Note: the PDK is modified. The flow below ran on IHP SG13G2 with a modified .lib file, in which the cells' delays, pin capacitances and power were randomly rescaled. The results are therefore not those of the original IHP SG13G2. The other PDK files (.lef, .gds, wire RC) are unchanged.

==> src/rtl/axis_fifo_if.sv <==
// rtl/axis_fifo_if.sv - AXI-Stream style interface ifc_axis carrying clk/rst plus one stream.
interface ifc_axis #(
  parameter int DATA_WIDTH = 8,
  parameter int KEEP_WIDTH = 1,
  parameter int USER_WIDTH = 1,
  parameter int ID_WIDTH   = 1,
  parameter int DEST_WIDTH = 1
) (
  input logic clk,
  input logic rst
);
  logic [DATA_WIDTH-1:0] tdata;
  logic [KEEP_WIDTH-1:0] tkeep;
  logic                  tlast;
  logic [ID_WIDTH-1:0]   tid;
  logic [DEST_WIDTH-1:0] tdest;
  logic [USER_WIDTH-1:0] tuser;
  logic                  tvalid;
  logic                  tready;

  modport sink (
    input  clk, rst, tdata, tkeep, tlast, tid, tdest, tuser, tvalid,
    output tready
  );

  modport source (
    input  tready,
    output tdata, tkeep, tlast, tid, tdest, tuser, tvalid
  );
endinterface

==> src/rtl/axis_fifo.sv <==
// rtl/axis_fifo.sv - first-word-fall-through AXI-Stream FIFO with optional sideband storage.
// Define AXIS_FIFO_STATUS_EN to add status_count/status_full/status_empty outputs.
module axis_fifo #(
  parameter int DATA_WIDTH  = 8,
  parameter int DEPTH       = 16,
  parameter int KEEP_ENABLE = 0,
  parameter int KEEP_WIDTH  = 1,
  parameter int LAST_ENABLE = 1,
  parameter int ID_ENABLE   = 0,
  parameter int ID_WIDTH    = 1,
  parameter int DEST_ENABLE = 0,
  parameter int DEST_WIDTH  = 1,
  parameter int USER_ENABLE = 0,
  parameter int USER_WIDTH  = 1
) (
  ifc_axis.sink   s_axis_ifc,
  ifc_axis.source m_axis_ifc
`ifdef AXIS_FIFO_STATUS_EN
  ,
  output logic [$clog2(DEPTH):0] status_count,
  output logic                   status_full,
  output logic                   status_empty
`endif
);
  localparam int AW = $clog2(DEPTH);
  localparam int KO = DATA_WIDTH;
  localparam int LO = KO + KEEP_WIDTH;
  localparam int IO = LO + 1;
  localparam int DO = IO + ID_WIDTH;
  localparam int UO = DO + DEST_WIDTH;
  localparam int WW = UO + USER_WIDTH;

  logic clk;
  logic rst;
  assign clk = s_axis_ifc.clk;
  assign rst = s_axis_ifc.rst;

  logic [AW:0]   wr_ptr_q, wr_ptr_d, rd_ptr_q, rd_ptr_d;
  logic [WW-1:0] mem_q [DEPTH];
  logic [WW-1:0] wr_word, rd_word;
  logic          full, empty, s_ready, m_valid, wr_en, rd_en;

  // Extra pointer MSB distinguishes full (MSBs differ) from empty (pointers equal).
  assign full    = (wr_ptr_q[AW] != rd_ptr_q[AW]) && (wr_ptr_q[AW-1:0] == rd_ptr_q[AW-1:0]);
  assign empty   = (wr_ptr_q == rd_ptr_q);
  assign s_ready = !full && !rst;
  assign m_valid = !empty && !rst;
  assign wr_en   = s_axis_ifc.tvalid && s_ready;
  assign rd_en   = m_valid && m_axis_ifc.tready;

  assign s_axis_ifc.tready = s_ready;
  assign m_axis_ifc.tvalid = m_valid;

  always_comb begin
    wr_ptr_d = wr_ptr_q + (AW+1)'(wr_en);
    rd_ptr_d = rd_ptr_q + (AW+1)'(rd_en);
  end

  always_ff @(posedge clk) begin
    if (rst) begin
      wr_ptr_q <= '0;
      rd_ptr_q <= '0;
    end else begin
      wr_ptr_q <= wr_ptr_d;
      rd_ptr_q <= rd_ptr_d;
    end
  end

  assign wr_word = {s_axis_ifc.tuser, s_axis_ifc.tdest, s_axis_ifc.tid,
                    s_axis_ifc.tlast, s_axis_ifc.tkeep, s_axis_ifc.tdata};

  // Storage needs no reset; disabled fields are never observed and get pruned.
  always_ff @(posedge clk) begin
    if (wr_en) begin
      mem_q[wr_ptr_q[AW-1:0]] <= wr_word;
    end
  end

  assign rd_word = mem_q[rd_ptr_q[AW-1:0]];

  assign m_axis_ifc.tdata = rd_word[DATA_WIDTH-1:0];
  assign m_axis_ifc.tkeep = (KEEP_ENABLE != 0) ? rd_word[KO +: KEEP_WIDTH] : {KEEP_WIDTH{1'b1}};
  assign m_axis_ifc.tlast = (LAST_ENABLE != 0) ? rd_word[LO] : 1'b1;
  assign m_axis_ifc.tid   = (ID_ENABLE != 0)   ? rd_word[IO +: ID_WIDTH]   : '0;
  assign m_axis_ifc.tdest = (DEST_ENABLE != 0) ? rd_word[DO +: DEST_WIDTH] : '0;
  assign m_axis_ifc.tuser = (USER_ENABLE != 0) ? rd_word[UO +: USER_WIDTH] : '0;

`ifdef AXIS_FIFO_STATUS_EN
  logic [AW:0] count_q, count_d;

  always_comb begin
    count_d = count_q + (AW+1)'(wr_en) - (AW+1)'(rd_en);
  end

  always_ff @(posedge clk) begin
    if (rst) begin
      count_q <= '0;
    end else begin
      count_q <= count_d;
    end
  end

  assign status_count = rst ? '0 : count_q;
  assign status_full  = !rst && (count_q == (AW+1)'(DEPTH));
  assign status_empty = rst || (count_q == '0);
`endif
endmodule

==> src/flat_wrapper.sv <==
// flat-port wrapper written by rule: the top's interface ports become plain ports
module axis_fifo_flat 
#(
  parameter int DATA_WIDTH  = 8,
  parameter int DEPTH       = 16,
  parameter int KEEP_ENABLE = 0,
  parameter int KEEP_WIDTH  = 1,
  parameter int LAST_ENABLE = 1,
  parameter int ID_ENABLE   = 0,
  parameter int ID_WIDTH    = 1,
  parameter int DEST_ENABLE = 0,
  parameter int DEST_WIDTH  = 1,
  parameter int USER_ENABLE = 0,
  parameter int USER_WIDTH  = 1
)
  (clk, rst, s_axis_ifc_tdata, s_axis_ifc_tkeep, s_axis_ifc_tlast, s_axis_ifc_tid, s_axis_ifc_tdest, s_axis_ifc_tuser, s_axis_ifc_tvalid, s_axis_ifc_tready, m_axis_ifc_tready, m_axis_ifc_tdata, m_axis_ifc_tkeep, m_axis_ifc_tlast, m_axis_ifc_tid, m_axis_ifc_tdest, m_axis_ifc_tuser, m_axis_ifc_tvalid);
  ifc_axis #(.DATA_WIDTH(DATA_WIDTH), .KEEP_WIDTH(KEEP_WIDTH), .USER_WIDTH(USER_WIDTH), .ID_WIDTH(ID_WIDTH), .DEST_WIDTH(DEST_WIDTH)) s_axis_ifc_i (.clk(clk), .rst(rst));
  ifc_axis #(.DATA_WIDTH(DATA_WIDTH), .KEEP_WIDTH(KEEP_WIDTH), .USER_WIDTH(USER_WIDTH), .ID_WIDTH(ID_WIDTH), .DEST_WIDTH(DEST_WIDTH)) m_axis_ifc_i (.clk(clk), .rst(rst));
  input wire logic clk;
  input wire logic rst;
  input wire logic [$bits(s_axis_ifc_i.tdata)-1:0] s_axis_ifc_tdata;
  input wire logic [$bits(s_axis_ifc_i.tkeep)-1:0] s_axis_ifc_tkeep;
  input wire logic [$bits(s_axis_ifc_i.tlast)-1:0] s_axis_ifc_tlast;
  input wire logic [$bits(s_axis_ifc_i.tid)-1:0] s_axis_ifc_tid;
  input wire logic [$bits(s_axis_ifc_i.tdest)-1:0] s_axis_ifc_tdest;
  input wire logic [$bits(s_axis_ifc_i.tuser)-1:0] s_axis_ifc_tuser;
  input wire logic [$bits(s_axis_ifc_i.tvalid)-1:0] s_axis_ifc_tvalid;
  output wire logic [$bits(s_axis_ifc_i.tready)-1:0] s_axis_ifc_tready;
  input wire logic [$bits(m_axis_ifc_i.tready)-1:0] m_axis_ifc_tready;
  output wire logic [$bits(m_axis_ifc_i.tdata)-1:0] m_axis_ifc_tdata;
  output wire logic [$bits(m_axis_ifc_i.tkeep)-1:0] m_axis_ifc_tkeep;
  output wire logic [$bits(m_axis_ifc_i.tlast)-1:0] m_axis_ifc_tlast;
  output wire logic [$bits(m_axis_ifc_i.tid)-1:0] m_axis_ifc_tid;
  output wire logic [$bits(m_axis_ifc_i.tdest)-1:0] m_axis_ifc_tdest;
  output wire logic [$bits(m_axis_ifc_i.tuser)-1:0] m_axis_ifc_tuser;
  output wire logic [$bits(m_axis_ifc_i.tvalid)-1:0] m_axis_ifc_tvalid;
  assign s_axis_ifc_i.tdata = s_axis_ifc_tdata;
  assign s_axis_ifc_i.tkeep = s_axis_ifc_tkeep;
  assign s_axis_ifc_i.tlast = s_axis_ifc_tlast;
  assign s_axis_ifc_i.tid = s_axis_ifc_tid;
  assign s_axis_ifc_i.tdest = s_axis_ifc_tdest;
  assign s_axis_ifc_i.tuser = s_axis_ifc_tuser;
  assign s_axis_ifc_i.tvalid = s_axis_ifc_tvalid;
  assign s_axis_ifc_tready = s_axis_ifc_i.tready;
  assign m_axis_ifc_i.tready = m_axis_ifc_tready;
  assign m_axis_ifc_tdata = m_axis_ifc_i.tdata;
  assign m_axis_ifc_tkeep = m_axis_ifc_i.tkeep;
  assign m_axis_ifc_tlast = m_axis_ifc_i.tlast;
  assign m_axis_ifc_tid = m_axis_ifc_i.tid;
  assign m_axis_ifc_tdest = m_axis_ifc_i.tdest;
  assign m_axis_ifc_tuser = m_axis_ifc_i.tuser;
  assign m_axis_ifc_tvalid = m_axis_ifc_i.tvalid;
  axis_fifo #(.DATA_WIDTH(DATA_WIDTH), .DEPTH(DEPTH), .KEEP_ENABLE(KEEP_ENABLE), .KEEP_WIDTH(KEEP_WIDTH), .LAST_ENABLE(LAST_ENABLE), .ID_ENABLE(ID_ENABLE), .ID_WIDTH(ID_WIDTH), .DEST_ENABLE(DEST_ENABLE), .DEST_WIDTH(DEST_WIDTH), .USER_ENABLE(USER_ENABLE), .USER_WIDTH(USER_WIDTH)) u_core (.s_axis_ifc(s_axis_ifc_i), .m_axis_ifc(m_axis_ifc_i));
endmodule
==> config.mk <==
export PLATFORM = ihp-sg13g2
export DESIGN_NAME = axis_fifo_flat
export DESIGN_NICKNAME = d
export VERILOG_FILES = /design/src/rtl/axis_fifo_if.sv /design/src/rtl/axis_fifo.sv /design/src/flat_wrapper.sv
export SDC_FILE = /design/constraint.sdc
export NUM_CORES = 1
export LEC_CHECK = 0
export BUFFER_PORTS_ARGS = -buffer_cell sg13g2_buf_2
export CAP_MARGIN = 20
export CORE_AREA = 18 18 169 247
export CTS_BUF_LIST = sg13g2_buf_8 sg13g2_buf_16
export CTS_CLUSTER_DIAMETER = 120
export DETAILED_ROUTE_END_ITERATION = 6
export DIE_AREA = 0 0 187 265
export GPL_ROUTABILITY_DRIVEN = 0
export GPL_TIMING_DRIVEN = 0
export LIB_FILES = /design/modified/sg13g2_stdcell_typ_1p20V_25C.lib
export PLACE_DENSITY = 0.65
export SYNTH_ARGS = -nofsm -noshare
export SYNTH_HDL_FRONTEND = slang
export SYNTH_SLANG_ARGS = --single-unit
export TNS_END_PERCENT = 30
==> constraint.sdc <==
create_clock -name clk -period 1.3 [get_ports clk]
set_input_delay 0.195 -clock clk [delete_from_list [all_inputs] [get_ports clk]]
set_output_delay 0.195 -clock clk [all_outputs]
set_load 0.03 [all_outputs]
==> ihp-sg13g2_excerpts/config.mk <==
# From ihp-sg13g2/config.mk (excerpt)
# A value set with ?= is a default, which the design's own settings replace.
export DONT_USE_CELLS += \
sg13g2_lgcp_1 \
sg13g2_sighold \
sg13g2_slgcp_1 \
sg13g2_dfrbp_2
export MIN_ROUTING_LAYER    ?= Metal2
export MAX_ROUTING_LAYER    ?= Metal5
==> ihp-sg13g2_excerpts/tech.lef <==
# From ihp-sg13g2/lef/sg13g2_tech.lef (excerpt)
LAYER Metal1
  TYPE ROUTING ;
  DIRECTION HORIZONTAL ;
  PITCH 0.42 ;
  WIDTH 0.16 ;
END Metal1
LAYER Metal2
  TYPE ROUTING ;
  DIRECTION VERTICAL ;
  PITCH 0.48 ;
  WIDTH 0.20 ;
END Metal2
LAYER Metal3
  TYPE ROUTING ;
  DIRECTION HORIZONTAL ;
  PITCH 0.42 ;
  WIDTH 0.20 ;
END Metal3
LAYER Metal4
  TYPE ROUTING ;
  DIRECTION VERTICAL ;
  PITCH 0.48 ;
  WIDTH 0.20 ;
END Metal4
LAYER Metal5
  TYPE ROUTING ;
  DIRECTION HORIZONTAL ;
  PITCH 0.42 ;
  WIDTH 0.20 ;
END Metal5
# From ihp-sg13g2/lef/sg13g2_stdcell.lef (excerpt)
SITE CoreSite
  CLASS CORE ;
  SIZE 0.48 BY 3.78 ;
END CoreSite
==> ihp-sg13g2_excerpts/setRC.tcl <==
# From ihp-sg13g2/setRC.tcl (excerpt)
# Resistance in kohm and capacitance in pF, per um of wire. Final timing uses extracted values instead.
set_layer_rc -layer Metal2 -resistance 2.53519E-03 -capacitance 1.69121E-04
set_layer_rc -layer Metal3 -resistance 1.54329E-03 -capacitance 1.82832E-04
set_layer_rc -layer Metal4 -resistance 6.31424E-04 -capacitance 1.66454E-04
set_layer_rc -layer Metal5 -resistance 6.84051E-04 -capacitance 8.57431E-05
set_wire_rc -signal -resistance 2.07259E-03 -capacitance 1.73072E-04
set_wire_rc -clock -resistance 2.48603E-03 -capacitance 1.44812E-04
==> ihp-sg13g2_excerpts/modified/cells.lib <==
/* modified .lib (not the original values) */
/* An excerpt, not the whole library; the values are the modified ones that the flow read. Cells:
   for some kinds of gate, the type with the most instances after synthesis (run 1). Some cells of
   the worst setup path after layout (run 1) are included. Delay tables are given for some arcs of
   that path, cut to the rows and columns near its slews and loads. Of an arc's conditions, only
   those that set its delay on the path are kept. Further tables are examples, with their first few
   index points only. Everything else is left out. */
/* /design/modified/sg13g2_stdcell_typ_1p20V_25C.lib (modified) */
library (sg13g2_stdcell_typ_1p20V_25C) {
  delay_model : table_lookup;
  capacitive_load_unit (1,pf);
  leakage_power_unit : "1pW";
  time_unit : "1ns";
  voltage_unit : "1V";
  nom_voltage : 1.2;
  power_lut_template (POWER_7x7ds1) {
    variable_1 : input_transition_time;
    variable_2 : total_output_net_capacitance;
  }
  lu_table_template (TIMING_DELAY_7x7ds1) {
    variable_1 : input_net_transition;
    variable_2 : total_output_net_capacitance;
  }
  power_lut_template (passive_POWER_7x1ds1) {
    variable_1 : input_transition_time;
  }
  cell (sg13g2_a22oi_1) {
    area : 10.8486;
    cell_leakage_power : 99.9828;
    pin (Y) {
      direction : "output";
      function : "!((A1*A2)+(B1*B2))";
      timing () {
        related_pin : "B1";
        timing_sense : negative_unate;
        timing_type : combinational;
        when : "(A1 * !A2)";
        cell_rise (TIMING_DELAY_7x7ds1) {
          index_1 ("0.0186, 0.0966");
          index_2 ("0.001, 0.0234");
          values ( \
            "0.0410488, 0.136285", \
            "0.0630674, 0.162163" \
          );
        }
      }
    }
    pin (A1) {
      direction : "input";
      capacitance : 0.00291739;
    }
    pin (A2) {
      direction : "input";
      capacitance : 0.00290995;
    }
    pin (B1) {
      direction : "input";
      capacitance : 0.0028556;
    }
    pin (B2) {
      direction : "input";
      capacitance : 0.00283447;
    }
  }
  cell (sg13g2_and4_1) {
    area : 14.5152;
    cell_leakage_power : 135.199;
    pin (X) {
      direction : "output";
      function : "(A*B*C*D)";
      timing () {
        related_pin : "A";
        timing_sense : positive_unate;
        timing_type : combinational;
        cell_rise (TIMING_DELAY_7x7ds1) {
          index_1 ("0.0186, 0.0966, 0.174");
          index_2 ("0.001, 0.0234, 0.039");
          values ( \
            "0.0625807, 0.108158, 0.13322", \
            "0.079123, 0.125077, 0.150095", \
            "0.0926338, 0.139092, 0.164277" \
          );
        }
      }
    }
    pin (A) {
      direction : "input";
      capacitance : 0.00234607;
    }
    pin (B) {
      direction : "input";
      capacitance : 0.00247083;
    }
    pin (C) {
      direction : "input";
      capacitance : 0.00246628;
    }
    pin (D) {
      direction : "input";
      capacitance : 0.00247416;
    }
  }
  cell (sg13g2_buf_1) {
    area : 7.2576;
    cell_leakage_power : 127.968;
    pin (X) {
      direction : "output";
      function : "A";
      internal_power () {
        related_pin : "A";
        rise_power (POWER_7x7ds1) {
          index_1 ("0.0186, 0.0966, 0.174");
          index_2 ("0.001, 0.0234");
          values ( \
            "0.00508583, 0.00545073", \
            "0.00484431, 0.00514341", \
            "0.00487813, 0.00509754" \
          );
        }
      }
    }
    pin (A) {
      direction : "input";
      capacitance : 0.00276134;
    }
  }
  cell (sg13g2_buf_2) {
    area : 9.072;
    pin (X) {
      direction : "output";
      function : "A";
      timing () {
        related_pin : "A";
        timing_sense : positive_unate;
        timing_type : combinational;
        cell_fall (TIMING_DELAY_7x7ds1) {
          index_1 ("0.0186, 0.0966");
          index_2 ("0.001, 0.0468");
          values ( \
            "0.0463963, 0.0931517", \
            "0.0739698, 0.121713" \
          );
        }
      }
    }
    pin (A) {
      direction : "input";
      capacitance : 0.0031955;
    }
  }
  cell (sg13g2_buf_4) {
    area : 14.5152;
    pin (X) {
      direction : "output";
      function : "A";
      timing () {
        related_pin : "A";
        timing_sense : positive_unate;
        timing_type : combinational;
        cell_rise (TIMING_DELAY_7x7ds1) {
          index_1 ("0.0186, 0.0966");
          index_2 ("0.001, 0.0936");
          values ( \
            "0.0538557, 0.111319", \
            "0.0855471, 0.143909" \
          );
        }
      }
    }
    pin (A) {
      direction : "input";
      capacitance : 0.00451662;
    }
  }
  cell (sg13g2_buf_8) {
    area : 23.5872;
    pin (X) {
      direction : "output";
      function : "A";
      timing () {
        related_pin : "A";
        timing_sense : positive_unate;
        timing_type : combinational;
        cell_rise (TIMING_DELAY_7x7ds1) {
          index_1 ("0.0186, 0.0966");
          index_2 ("0.001, 0.1872, 0.312");
          values ( \
            "0.0424615, 0.0978204, 0.131159", \
            "0.0711957, 0.127448, 0.160674" \
          );
        }
      }
    }
    pin (A) {
      direction : "input";
      capacitance : 0.0104503;
    }
  }
  cell (sg13g2_dfrbpq_1) {
    area : 48.9888;
    cell_leakage_power : 362.466;
    pin (Q) {
      direction : "output";
      function : "IQ";
    }
    pin (CLK) {
      direction : "input";
      capacitance : 0.0025758;
      internal_power () {
        rise_power (passive_POWER_7x1ds1) {
          index_1 ("0.0186, 0.0966");
          values ( \
            "0.00850604, 0.00820859" \
          );
        }
      }
    }
    pin (D) {
      direction : "input";
      capacitance : 0.00132025;
    }
    pin (RESET_B) {
      direction : "input";
      capacitance : 0.00473059;
    }
    ff (IQ,IQN) {
      clear : "RESET_B'";
      clocked_on : "CLK";
      next_state : "D";
    }
  }
  cell (sg13g2_dfrbpq_2) {
    area : 50.8032;
    pin (Q) {
      direction : "output";
      function : "IQ";
      timing () {
        related_pin : "CLK";
        timing_sense : non_unate;
        timing_type : rising_edge;
        cell_rise (TIMING_DELAY_7x7ds1) {
          index_1 ("0.0186, 0.0966, 0.174");
          index_2 ("0.001, 0.0468, 0.078");
          values ( \
            "0.108861, 0.155509, 0.183823", \
            "0.133268, 0.17991, 0.208202", \
            "0.149965, 0.196596, 0.224862" \
          );
        }
      }
    }
    pin (CLK) {
      direction : "input";
      capacitance : 0.00258453;
    }
    pin (D) {
      direction : "input";
      capacitance : 0.00132365;
    }
    pin (RESET_B) {
      direction : "input";
      capacitance : 0.00477157;
    }
    ff (IQ,IQN) {
      clear : "RESET_B'";
      clocked_on : "CLK";
      next_state : "D";
    }
  }
  cell (sg13g2_inv_1) {
    area : 5.4432;
    cell_leakage_power : 45.9923;
    pin (Y) {
      direction : "output";
      function : "!(A)";
      timing () {
        related_pin : "A";
        timing_sense : negative_unate;
        timing_type : combinational;
        cell_rise (TIMING_DELAY_7x7ds1) {
          index_1 ("0.0186, 0.0966");
          index_2 ("0.001, 0.0234, 0.039");
          values ( \
            "0.0213873, 0.0882928, 0.133262", \
            "0.0414267, 0.132474, 0.179236" \
          );
        }
      }
    }
    pin (A) {
      direction : "input";
      capacitance : 0.00324022;
    }
  }
  cell (sg13g2_mux2_1) {
    area : 18.144;
    cell_leakage_power : 285.753;
    pin (X) {
      direction : "output";
      function : "(!S*A0)+(S*A1)";
      internal_power () {
        related_pin : "S";
        rise_power (POWER_7x7ds1) {
          index_1 ("0.0186, 0.0966");
          index_2 ("0.001, 0.0234");
          values ( \
            "0.00962138, 0.0100248", \
            "0.00952456, 0.00990753" \
          );
        }
      }
    }
    pin (A0) {
      direction : "input";
      capacitance : 0.00339227;
    }
    pin (A1) {
      direction : "input";
      capacitance : 0.00351922;
    }
    pin (S) {
      direction : "input";
      capacitance : 0.00616138;
    }
  }
  cell (sg13g2_mux4_1) {
    area : 38.1024;
    pin (X) {
      direction : "output";
      function : "(A0*(!S0*!S1))+(A1*(S0*!S1))+(A2*(!S0*S1))+(A3*(S0*S1))";
      timing () {
        related_pin : "S0";
        timing_sense : negative_unate;
        timing_type : combinational;
        when : "(A2 * !A3 * S1)";
        cell_fall (TIMING_DELAY_7x7ds1) {
          index_1 ("0.0186, 0.0966");
          index_2 ("0.001, 0.0234, 0.039");
          values ( \
            "0.161713, 0.228897, 0.262284", \
            "0.194575, 0.261642, 0.295119" \
          );
        }
      }
    }
    pin (A0) {
      direction : "input";
      capacitance : 0.00339453;
    }
    pin (A1) {
      direction : "input";
      capacitance : 0.00336688;
    }
    pin (A2) {
      direction : "input";
      capacitance : 0.00339288;
    }
    pin (A3) {
      direction : "input";
      capacitance : 0.00346823;
    }
    pin (S0) {
      direction : "input";
      capacitance : 0.0100635;
    }
    pin (S1) {
      direction : "input";
      capacitance : 0.00612202;
    }
  }
  cell (sg13g2_nand2_2) {
    area : 10.8864;
    pin (Y) {
      direction : "output";
      function : "!(A*B)";
      timing () {
        related_pin : "B";
        timing_sense : negative_unate;
        timing_type : combinational;
        cell_fall (TIMING_DELAY_7x7ds1) {
          index_1 ("0.0966, 0.174");
          index_2 ("0.001, 0.0468, 0.078");
          values ( \
            "0.0556348, 0.165048, 0.23024", \
            "0.0686045, 0.195652, 0.263797" \
          );
        }
      }
    }
    pin (A) {
      direction : "input";
      capacitance : 0.00726911;
    }
    pin (B) {
      direction : "input";
      capacitance : 0.00742707;
    }
  }
  cell (sg13g2_nand3_1) {
    area : 9.072;
    cell_leakage_power : 123.802;
    pin (Y) {
      direction : "output";
      function : "!(A*B*C)";
    }
    pin (A) {
      direction : "input";
      capacitance : 0.0037437;
    }
    pin (B) {
      direction : "input";
      capacitance : 0.00391234;
    }
    pin (C) {
      direction : "input";
      capacitance : 0.00387292;
    }
  }
  cell (sg13g2_nor2_1) {
    area : 7.2576;
    cell_leakage_power : 127.702;
    pin (Y) {
      direction : "output";
      function : "!(A+B)";
      timing () {
        related_pin : "A";
        timing_sense : negative_unate;
        timing_type : combinational;
        cell_rise (TIMING_DELAY_7x7ds1) {
          index_1 ("0.0186, 0.0966, 0.174");
          index_2 ("0.001, 0.0234, 0.039");
          values ( \
            "0.0272661, 0.112396, 0.170752", \
            "0.0426469, 0.132626, 0.191179", \
            "0.0510042, 0.150277, 0.209577" \
          );
        }
      }
    }
    pin (A) {
      direction : "input";
      capacitance : 0.00361841;
    }
    pin (B) {
      direction : "input";
      capacitance : 0.00347368;
    }
  }
  cell (sg13g2_o21ai_1) {
    area : 9.072;
    cell_leakage_power : 91.1808;
    pin (Y) {
      direction : "output";
      function : "!((A1+A2)*B1)";
      timing () {
        related_pin : "A1";
        timing_sense : negative_unate;
        timing_type : combinational;
        cell_rise (TIMING_DELAY_7x7ds1) {
          index_1 ("0.0186, 0.0966");
          index_2 ("0.001, 0.0234, 0.039");
          values ( \
            "0.043447, 0.145358, 0.21514", \
            "0.0619764, 0.166421, 0.236387" \
          );
        }
      }
    }
    pin (A1) {
      direction : "input";
      capacitance : 0.00316926;
    }
    pin (A2) {
      direction : "input";
      capacitance : 0.00314016;
    }
    pin (B1) {
      direction : "input";
      capacitance : 0.00301705;
    }
  }
  cell (sg13g2_tiehi) {
    area : 7.2576;
    cell_leakage_power : 52.8402;
    pin (L_HI) {
      direction : "output";
      function : "1";
    }
  }
  cell (sg13g2_xnor2_1) {
    area : 14.5152;
    cell_leakage_power : 146.075;
    pin (Y) {
      direction : "output";
      function : "!(A^B)";
      timing () {
        related_pin : "A";
        timing_sense : non_unate;
        timing_type : combinational;
        cell_rise (TIMING_DELAY_7x7ds1) {
          index_1 ("0.0186, 0.0966, 0.174");
          index_2 ("0.001, 0.0234");
          values ( \
            "0.0331816, 0.113713", \
            "0.0499821, 0.133336", \
            "0.0604188, 0.150284" \
          );
        }
      }
    }
    pin (A) {
      direction : "input";
      capacitance : 0.0059591;
    }
    pin (B) {
      direction : "input";
      capacitance : 0.00539361;
    }
  }
}
# results with the modified .lib
The excerpt's cells in the synthesized netlist (run 1)
instances and area
  cell type         count  area (sq um)
  dfrbpq_1          154    7544.3
  mux2_1            145    2630.9
  mux4_1            36     1371.7
  buf_1             31     225.0
  a22oi_1           18     195.3
  buf_8             15     353.8
  nand3_1           14     127.0
  nor2_1            13     94.3
  xnor2_1           11     159.7
  buf_4             9      130.6
  buf_2             7      63.5
  o21ai_1           5      45.4
  inv_1             4      21.8
  and4_1            2      29.0
  tiehi             1      7.3
  other types (12)  40     381.0
  all cells         505    13380.5

Worst setup path after layout (run 1), arc by arc
Extracted parasitics: loads include the wires, and delays are computed at the effective capacitance, not at the whole load.

start of the path
  kind = register to output
  clock arrival at the launching flip-flop = 0.2828 ns

arcs
  cell type  pins    edge in and out  input wire delay (ns)  slew at the input (ns)  load (pF)  arc delay (ns)  arrival at the output (ns)
  dfrbpq_2   CLK->Q  rise->rise       0.0000                 0.0188                  0.0381     0.1463          0.4291
  buf_4      A->X    rise->rise       0.0007                 0.0569                  0.0477     0.0980          0.5278
  buf_8      A->X    rise->rise       0.0006                 0.0478                  0.1051     0.0823          0.6107
  mux4_1     S0->X   rise->fall       0.0036                 0.0496                  0.0050     0.1866          0.8009
  a22oi_1    B1->Y   fall->rise       0.0000                 0.0360                  0.0142     0.1026          0.9036
  nand2_2    B->Y    rise->fall       0.0003                 0.1099                  0.0093     0.0782          0.9821
  buf_2      A->X    fall->fall       0.0002                 0.0501                  0.0336     0.0906          1.0728

at the end point
  data arrival time = 1.0734 ns
  data required time = 1.1050 ns
  path slack = 0.0316 ns

# results with the modified .lib
==> qor.yml, run 1 <==
worst_pin_slew_ns: 0.2840
die_area_um2: 49560
yosysWarnings: 1
first_iter_violations: 295
finClkSkew_ns: 0.01640
firstDrtPassIters: 4
synth_largest_area_cell: "dfrbpq_1"
rsz0062_at_grt: "yes"
power_density_nw_per_um2: 704.9
clk_pin_slew_ns: 0.02
ir_drop_uv: 11140
die_x_um: 187
design_area_um2: 17170
grt_usage_pct: 8.063
p_comb_share_pct: 13.6
io_pins: 32
crit_path_start: "u_core.rd_ptr_q[2]"
antenna_found_initial: 0
die_h_um: 265
grt_pass1_vias: 5060
fin_util_pct: 50.24
cts_inserted_buffers: 49
yosys-top-cells-area: "dfrbpq_1 (56%), mux2_1 (20%), mux4_1 (10%)"
start_kind: "flop"
coreArea_um2: 34180
avgViaCountPerCell: 6.220
postSynthCellCount: 505
seq_area_frac_synth_pct: 56.38
drv_fanout: 1
well_tap_count: 0
insertion_delay_ns: 0.30
syn_area_per_cell_um2: 26.50
root_buffer: "buf_8"
p_leak_nw: 1116
power.share.clock_pct: 41.4
worst_path_max_delay_cell: "mux4_1"
num_vias: 4864
layout-drive-gt1-share_pct: 18.29
overflow: 0
h-tree-depth: 5
hold_class: "input port to flop"
crit_chain: "buf_4 > buf_8 > mux4_1 > a22oi_1 > nand2_2 > buf_2"
cpPeakStageDelay_ns: 0.19
portBuffers: 13
synth.distinct_cells: 27
fin_crit_sh_pct: 97.57
synth_area_um2: 13380
timing.hold.ws_ns: 0.08076
crit_type: "flop to output pin"
dp_hpwl_um: 21250
ys_dominant_reg_cell: "dfrbpq_1"
wirelength_um: 29480
finalCriticalPeriod_ns: 1.268
violations: "fanout limit"
synth_top_area_share_pct: 56.38
fin_nets: 795
arrival_ns: 1.07
crit_path_end_kind: "output pin"
sw_frac_of_total_pct: 21.95
grt_pass1_wl_um: 42040
rows: 60
clock_path_buffers: 3
total_power_w: 0.01211
start_util_pct: 39.15
switching_power_w: 0.002657
crit_required_ns: 1.11
dpl_cell_area_um2: 14930
tritoncts: "done"
holdCritStartpoint: "s_axis_ifc_tvalid"
setup_ws_ns: 0.03156
wl_metal3_um: 10530
post_drt_wl_per_cell_um: 37.70
reg2reg_from: "u_core.wr_ptr_q[2]"
hold_viol: 0
setup_viol: 0
preCtsSetupSlack_ns: -0.4145
status: "finished, violations left"
clock_sinks: 154
drc: 0
area_growth_pct: 28.34
insertedDiodeCount: 0
wl_metal2_um: 17320
max_freq_ghz: 0.7884
relSlewSlack_pct: 88.67
finalMaxSlewViolations: 0
crit_fanout: 8
synth_seq_cells: 154
grt_start_max_net_pins: 17
antenna_left: 0
power_frac_seq_pct: 45.0
maxCapViolCount: 0
p_int_w: 0.009447
dr_wl_metal4_um: 1632
state kept, by name, indices dropped and copies added (netlist names):
register and cells:
u_core.wr_ptr_q 5, u_core.rd_ptr_q 5, u_core.mem_q 144
Yosys cell counts, types with 5 or more instances:
library cell  instances
o21ai_1               5
mux4_1               36
a21oi_1               8
buf_2                 7
xnor2_1              11
dfrbpq_1            154
buf_1                31
nand2_1              11
buf_8                15
nor2_1               13
buf_4                 9
mux2_1              145
nand3_1              14
a22oi_1              18
path summary, 6_finish.rpt:
| kind | to | slack [ns] | depth (start not counted) |
|---|---|---|---|
| max | m_axis_ifc_tdata[7] | 0.03 | 6 |
| min | u_core.wr_ptr_q[1] | 0.08 | 3 |
| max reg2reg | u_core.mem_q[12][9] | 0.04 | 12 |
| min reg2reg | u_core.rd_ptr_q[4] | 0.21 | 2 |
cell usage in the layout, fill, tap and decap left out, types with 2 or more instances in the layout:
cell,Yosys,final
a21oi_1,8,8
a22oi_1,18,18
and2_1,2,2
and4_1,2,2
buf_1,31,42
buf_16,0,24
buf_2,7,35
buf_4,9,13
buf_8,15,63
dfrbpq_1,154,152
dfrbpq_2,0,2
inv_1,4,10
mux2_1,145,145
mux4_1,36,36
nand2_1,11,8
nand2_2,0,3
nand3_1,14,14
nand3b_1,3,3
nand4_1,4,4
nor2_1,13,13
nor2b_1,3,3
nor4_1,4,4
o21ai_1,5,5
tiehi,1,155
tielo,1,3
xnor2_1,11,11
cells by family after synthesis:
logic type | share of synthesized area, %
compound gates | 2.341
xor+xnor | 1.193
buf+inv | 5.939
flops | 56.38
mux | 29.91
other cells | 0.1085
simple gates | 4.122
power by group through the flow:
stage	clock, W	combinational [W]	sequential (W)
after floorplan	0	0.00110	0.00543
after detailed placement	0	0.00147	0.00548
after CTS	0.00502	0.00159	0.00545
after global routing	0.00526	0.00177	0.00547
final	0.00501	0.00165	0.00545
after global placement	0	0.00141	0.00546
per-layer routing:
metal	vias to the layer above	GRT usage, %	share of wire, %
Metal1	2405	-	-
Metal2	2311	22.57	59
Metal3	148	10.48	36
Metal4	0	0.4426	5.5
Metal5	-	0	0
through the flow:
step / cells / TNS [ns]
after global placement: 674 / -0.02936
final: 782 / 0
after CTS: 770 / 0
after floorplan: 661 / 0
after global routing: 782 / -0.1928
after detailed placement: 715 / -18.13
final cells by class:
cell class,instances,area [µm²]
tie cells,158,1147
plain buffers,61,898.1
clock inverters,6,32.66
clock buffers,49,1504
multi-input cells,283,5039
flip-flops and latches,154,7548
inverters,4,21.77
fillers,1824,17010
repair buffers,67,983.4
critical path, delay by kind of cell, from the launching register on:
family                 cells  cell delay [ns]
AND/OR/NAND/NOR            1             0.08
AO/OA/AOI/OAI              1             0.10
multiplexers               1             0.19
buffers and inverters      3             0.27
flip-flops                 1             0.15
repair_timing:
action                                  in CTS  in global routing
endpoints found under the hold margin        0                  0
resized for setup                           70                 18
hold buffers                                 0                  0
setup buffers                                1                 12
endpoints found under the setup margin     127                 65
pin swaps                                    3                  5
No activity file was read; power rests on OpenSTA's default activity.
==> inputs of run 2 (changes only) <==
--- a/config.mk
+++ b/config.mk
@@ -7,11 +7,12 @@
 export LEC_CHECK = 0
 export BUFFER_PORTS_ARGS = -buffer_cell sg13g2_buf_2
 export CAP_MARGIN = 20
-export CORE_AREA = 18 18 169 247
+export CORE_AREA = 18 18 202 205
 export CTS_BUF_LIST = sg13g2_buf_8 sg13g2_buf_16
 export CTS_CLUSTER_DIAMETER = 120
+export CTS_CLUSTER_SIZE = 4
 export DETAILED_ROUTE_END_ITERATION = 6
-export DIE_AREA = 0 0 187 265
+export DIE_AREA = 0 0 220 223
 export GPL_ROUTABILITY_DRIVEN = 0
 export GPL_TIMING_DRIVEN = 0
 export LIB_FILES = /design/modified/sg13g2_stdcell_typ_1p20V_25C.lib
# results with the modified .lib
==> qor.yml, run 2 (synthesis results as in run 1) <==
crit_chain: "buf_8 > buf_16 > mux4_1 > a22oi_1 > nand2_2 > buf_8"  # was buf_4 > buf_8 > mux4_1 > a22oi_1 > nand2_2 > buf_2
fin_nets: 799  # was 795
start_kind: "flop"  # unchanged
fin_util_pct: 50.49  # was 50.24%
hold_class: "input port to flop"  # unchanged
dp_hpwl_um: 20300  # was 21250 µm
max_freq_ghz: 0.7788  # was 0.7884 GHz
design_area_um2: 17150  # was 17170 µm²
post_drt_wl_per_cell_um: 34.47  # was 37.70 µm
coreArea_um2: 33960  # was 34180 µm²
root_buffer: "buf_8"  # unchanged
hold_viol: 0  # unchanged
largest_reg_flops: 144  # unchanged
tritoncts: "done"  # unchanged
num_vias: 4637  # was 4864
well_tap_count: 0  # unchanged
arrival_ns: 1.09  # was 1.07 ns
clk_pin_slew_ns: 0.02  # about the same
rsz0062_at_grt: "yes"  # unchanged
h-tree-depth: 5  # unchanged
grt_start_max_net_pins: 17  # unchanged
drv_fanout: 1  # unchanged
violations: "fanout limit"  # unchanged
grt_usage_pct: 7.542  # was 8.063%
overflow: 0  # unchanged
portBuffers: 13  # unchanged
worst_pin_slew_ns: 0.2880  # was 0.2840 ns
drc: 0  # unchanged
grt_pass1_wl_um: 39900  # was 42040 µm
start_util_pct: 39.40  # was 39.15%
clock_sinks: 154  # unchanged
p_leak_nw: 1109  # was 1116 nW
finClkSkew_ns: 0.007460  # was 0.01640 ns
wirelength_um: 27090  # was 29480 µm
insertion_delay_ns: 0.29  # was 0.30 ns
power_density_nw_per_um2: 709.0  # was 704.9 nW/µm²
critPathMostFrequentCell: "buf_8"
final_cell_mix: "tiehi (155), dfrbpq_1 (152), mux2_1 (145), buf_8 (58), buf_1 (52)"  # was tiehi (155), dfrbpq_1 (152), mux2_1 (145), buf_8 (63), buf_1 (42)
crit_type: "flop to output pin"  # unchanged
avgViaCountPerCell: 5.899  # was 6.220
fin_crit_sh_pct: 98.77  # was 97.57%
die_h_um: 223  # was 265 µm
layout-drive-gt1-share_pct: 17.68  # was 18.29%
crit_path_end_kind: "output pin"  # unchanged
finalCriticalPeriod_ns: 1.284  # was 1.268 ns
antenna_found_initial: 0  # unchanged
hold_buffers: 0  # unchanged
worst_path_max_delay_cell: "mux4_1"  # unchanged
die_area_um2: 49060  # was 49560 µm²
clock_path_buffers: 3  # unchanged
area_growth_pct: 28.15  # was 28.34%
crit_required_ns: 1.11  # about the same
firstDrtPassIters: 4  # unchanged
cpLargestDelayFamily: "buffers and inverters"  # unchanged
die_x_um: 220  # was 187 µm
first_iter_violations: 260  # was 295
maxCapViolCount: 0  # unchanged
layout_commonest_cell: "tiehi"  # unchanged
dpl_cell_area_um2: 14930  # unchanged
cpPeakStageDelay_ns: 0.18  # was 0.19 ns
io_pins: 32  # unchanged
grt_pass1_vias: 5072  # was 5060
insertedDiodeCount: 0  # unchanged
ir_drop_uv: 13110  # was 11140 µV
crit_fanout: 8  # unchanged
setup_viol: 0  # unchanged
cts_inserted_buffers: 49  # unchanged
status: "finished, violations left"  # unchanged
rows: 49  # was 60
path_buf_inv: 3  # unchanged
relSlewSlack_pct: 88.51  # was 88.67%
finalMaxSlewViolations: 0  # unchanged
antenna_left: 0  # unchanged
## run 2: cell types whose count changed in the layout (fill, tap and decap cells not counted), sizes merged
cell / previous run / this run
buf: 177 / 181
## run 2: worst paths after layout
kind	start	slack, ns	cells past startpoint	to
worst max-delay path	u_core.rd_ptr_q[2]	0.02	6	m_axis_ifc_tdata[1]
worst min-delay path	s_axis_ifc_tvalid	0.09	3	u_core.wr_ptr_q[1]
worst max register to register	u_core.wr_ptr_q[2]	0.09	12	u_core.mem_q[10][2]
worst min register to register	u_core.wr_ptr_q[4]	0.20	1	u_core.wr_ptr_q[4]
## run 2: worst register-to-register path, delay by kind of cell, from the launching register on
kind,cells,stage delay (ns)
XOR/XNOR,1,0.07
flip-flops,1,0.11
buffers and inverters,7,0.58
multiplexers,1,0.15
AND/OR/NAND/NOR,3,0.24
## run 2: stage by stage
stage	instances	setup TNS [ns]	hold slack (ns)	power, W	worst slack, ns
finish	786	0	0.08504	0.01216	0.01593
global route	786	-0.2685	0.08979	0.01254	-0.05195
CTS	776	-0.01910	0.08228	0.01209	-0.009133
detailed placement	715	-11.58	0.1959	0.006926	-0.4026
global placement	674	-0.06424	0.1882	0.006856	-0.03151
floorplan	661	0	0.1792	0.006534	0.2452
## run 2: final cells by class
type / count / area, µm²
Buffer: 61 / 929.0
Clock buffer: 49 / 1504
Clock inverter: 6 / 32.66
Fill cell: 1762 / 16810
Inverter: 4 / 21.77
Multi-Input combinational cell: 283 / 5046
Sequential cell: 154 / 7548
Tie cell: 158 / 1147
Timing Repair Buffer: 71 / 919.9
## run 2: report_power, final
part	switching, W	total [W]	internal [W]
clock network	0.00175	0.00500	0.00326
registers	0.000132	0.00545	0.00532
logic	0.000779	0.00171	0.000927
total	0.00266	0.0122	0.00950
## run 2: per-layer routing
layer | global-route usage [%] | vias to the layer above | wire length (µm)
Metal5 | 0 | - | 0
Metal4 | 0.1004 | 0 | 624
Metal3 | 11.09 | 75 | 11010
Metal2 | 20.05 | 2157 | 15460
Metal1 | - | 2405 | -
## run 2: repair_timing
action	in CTS	in global routing
pin swaps	9	9
setup endpoints to repair	83	103
gates resized for setup	68	23
setup buffers	7	10
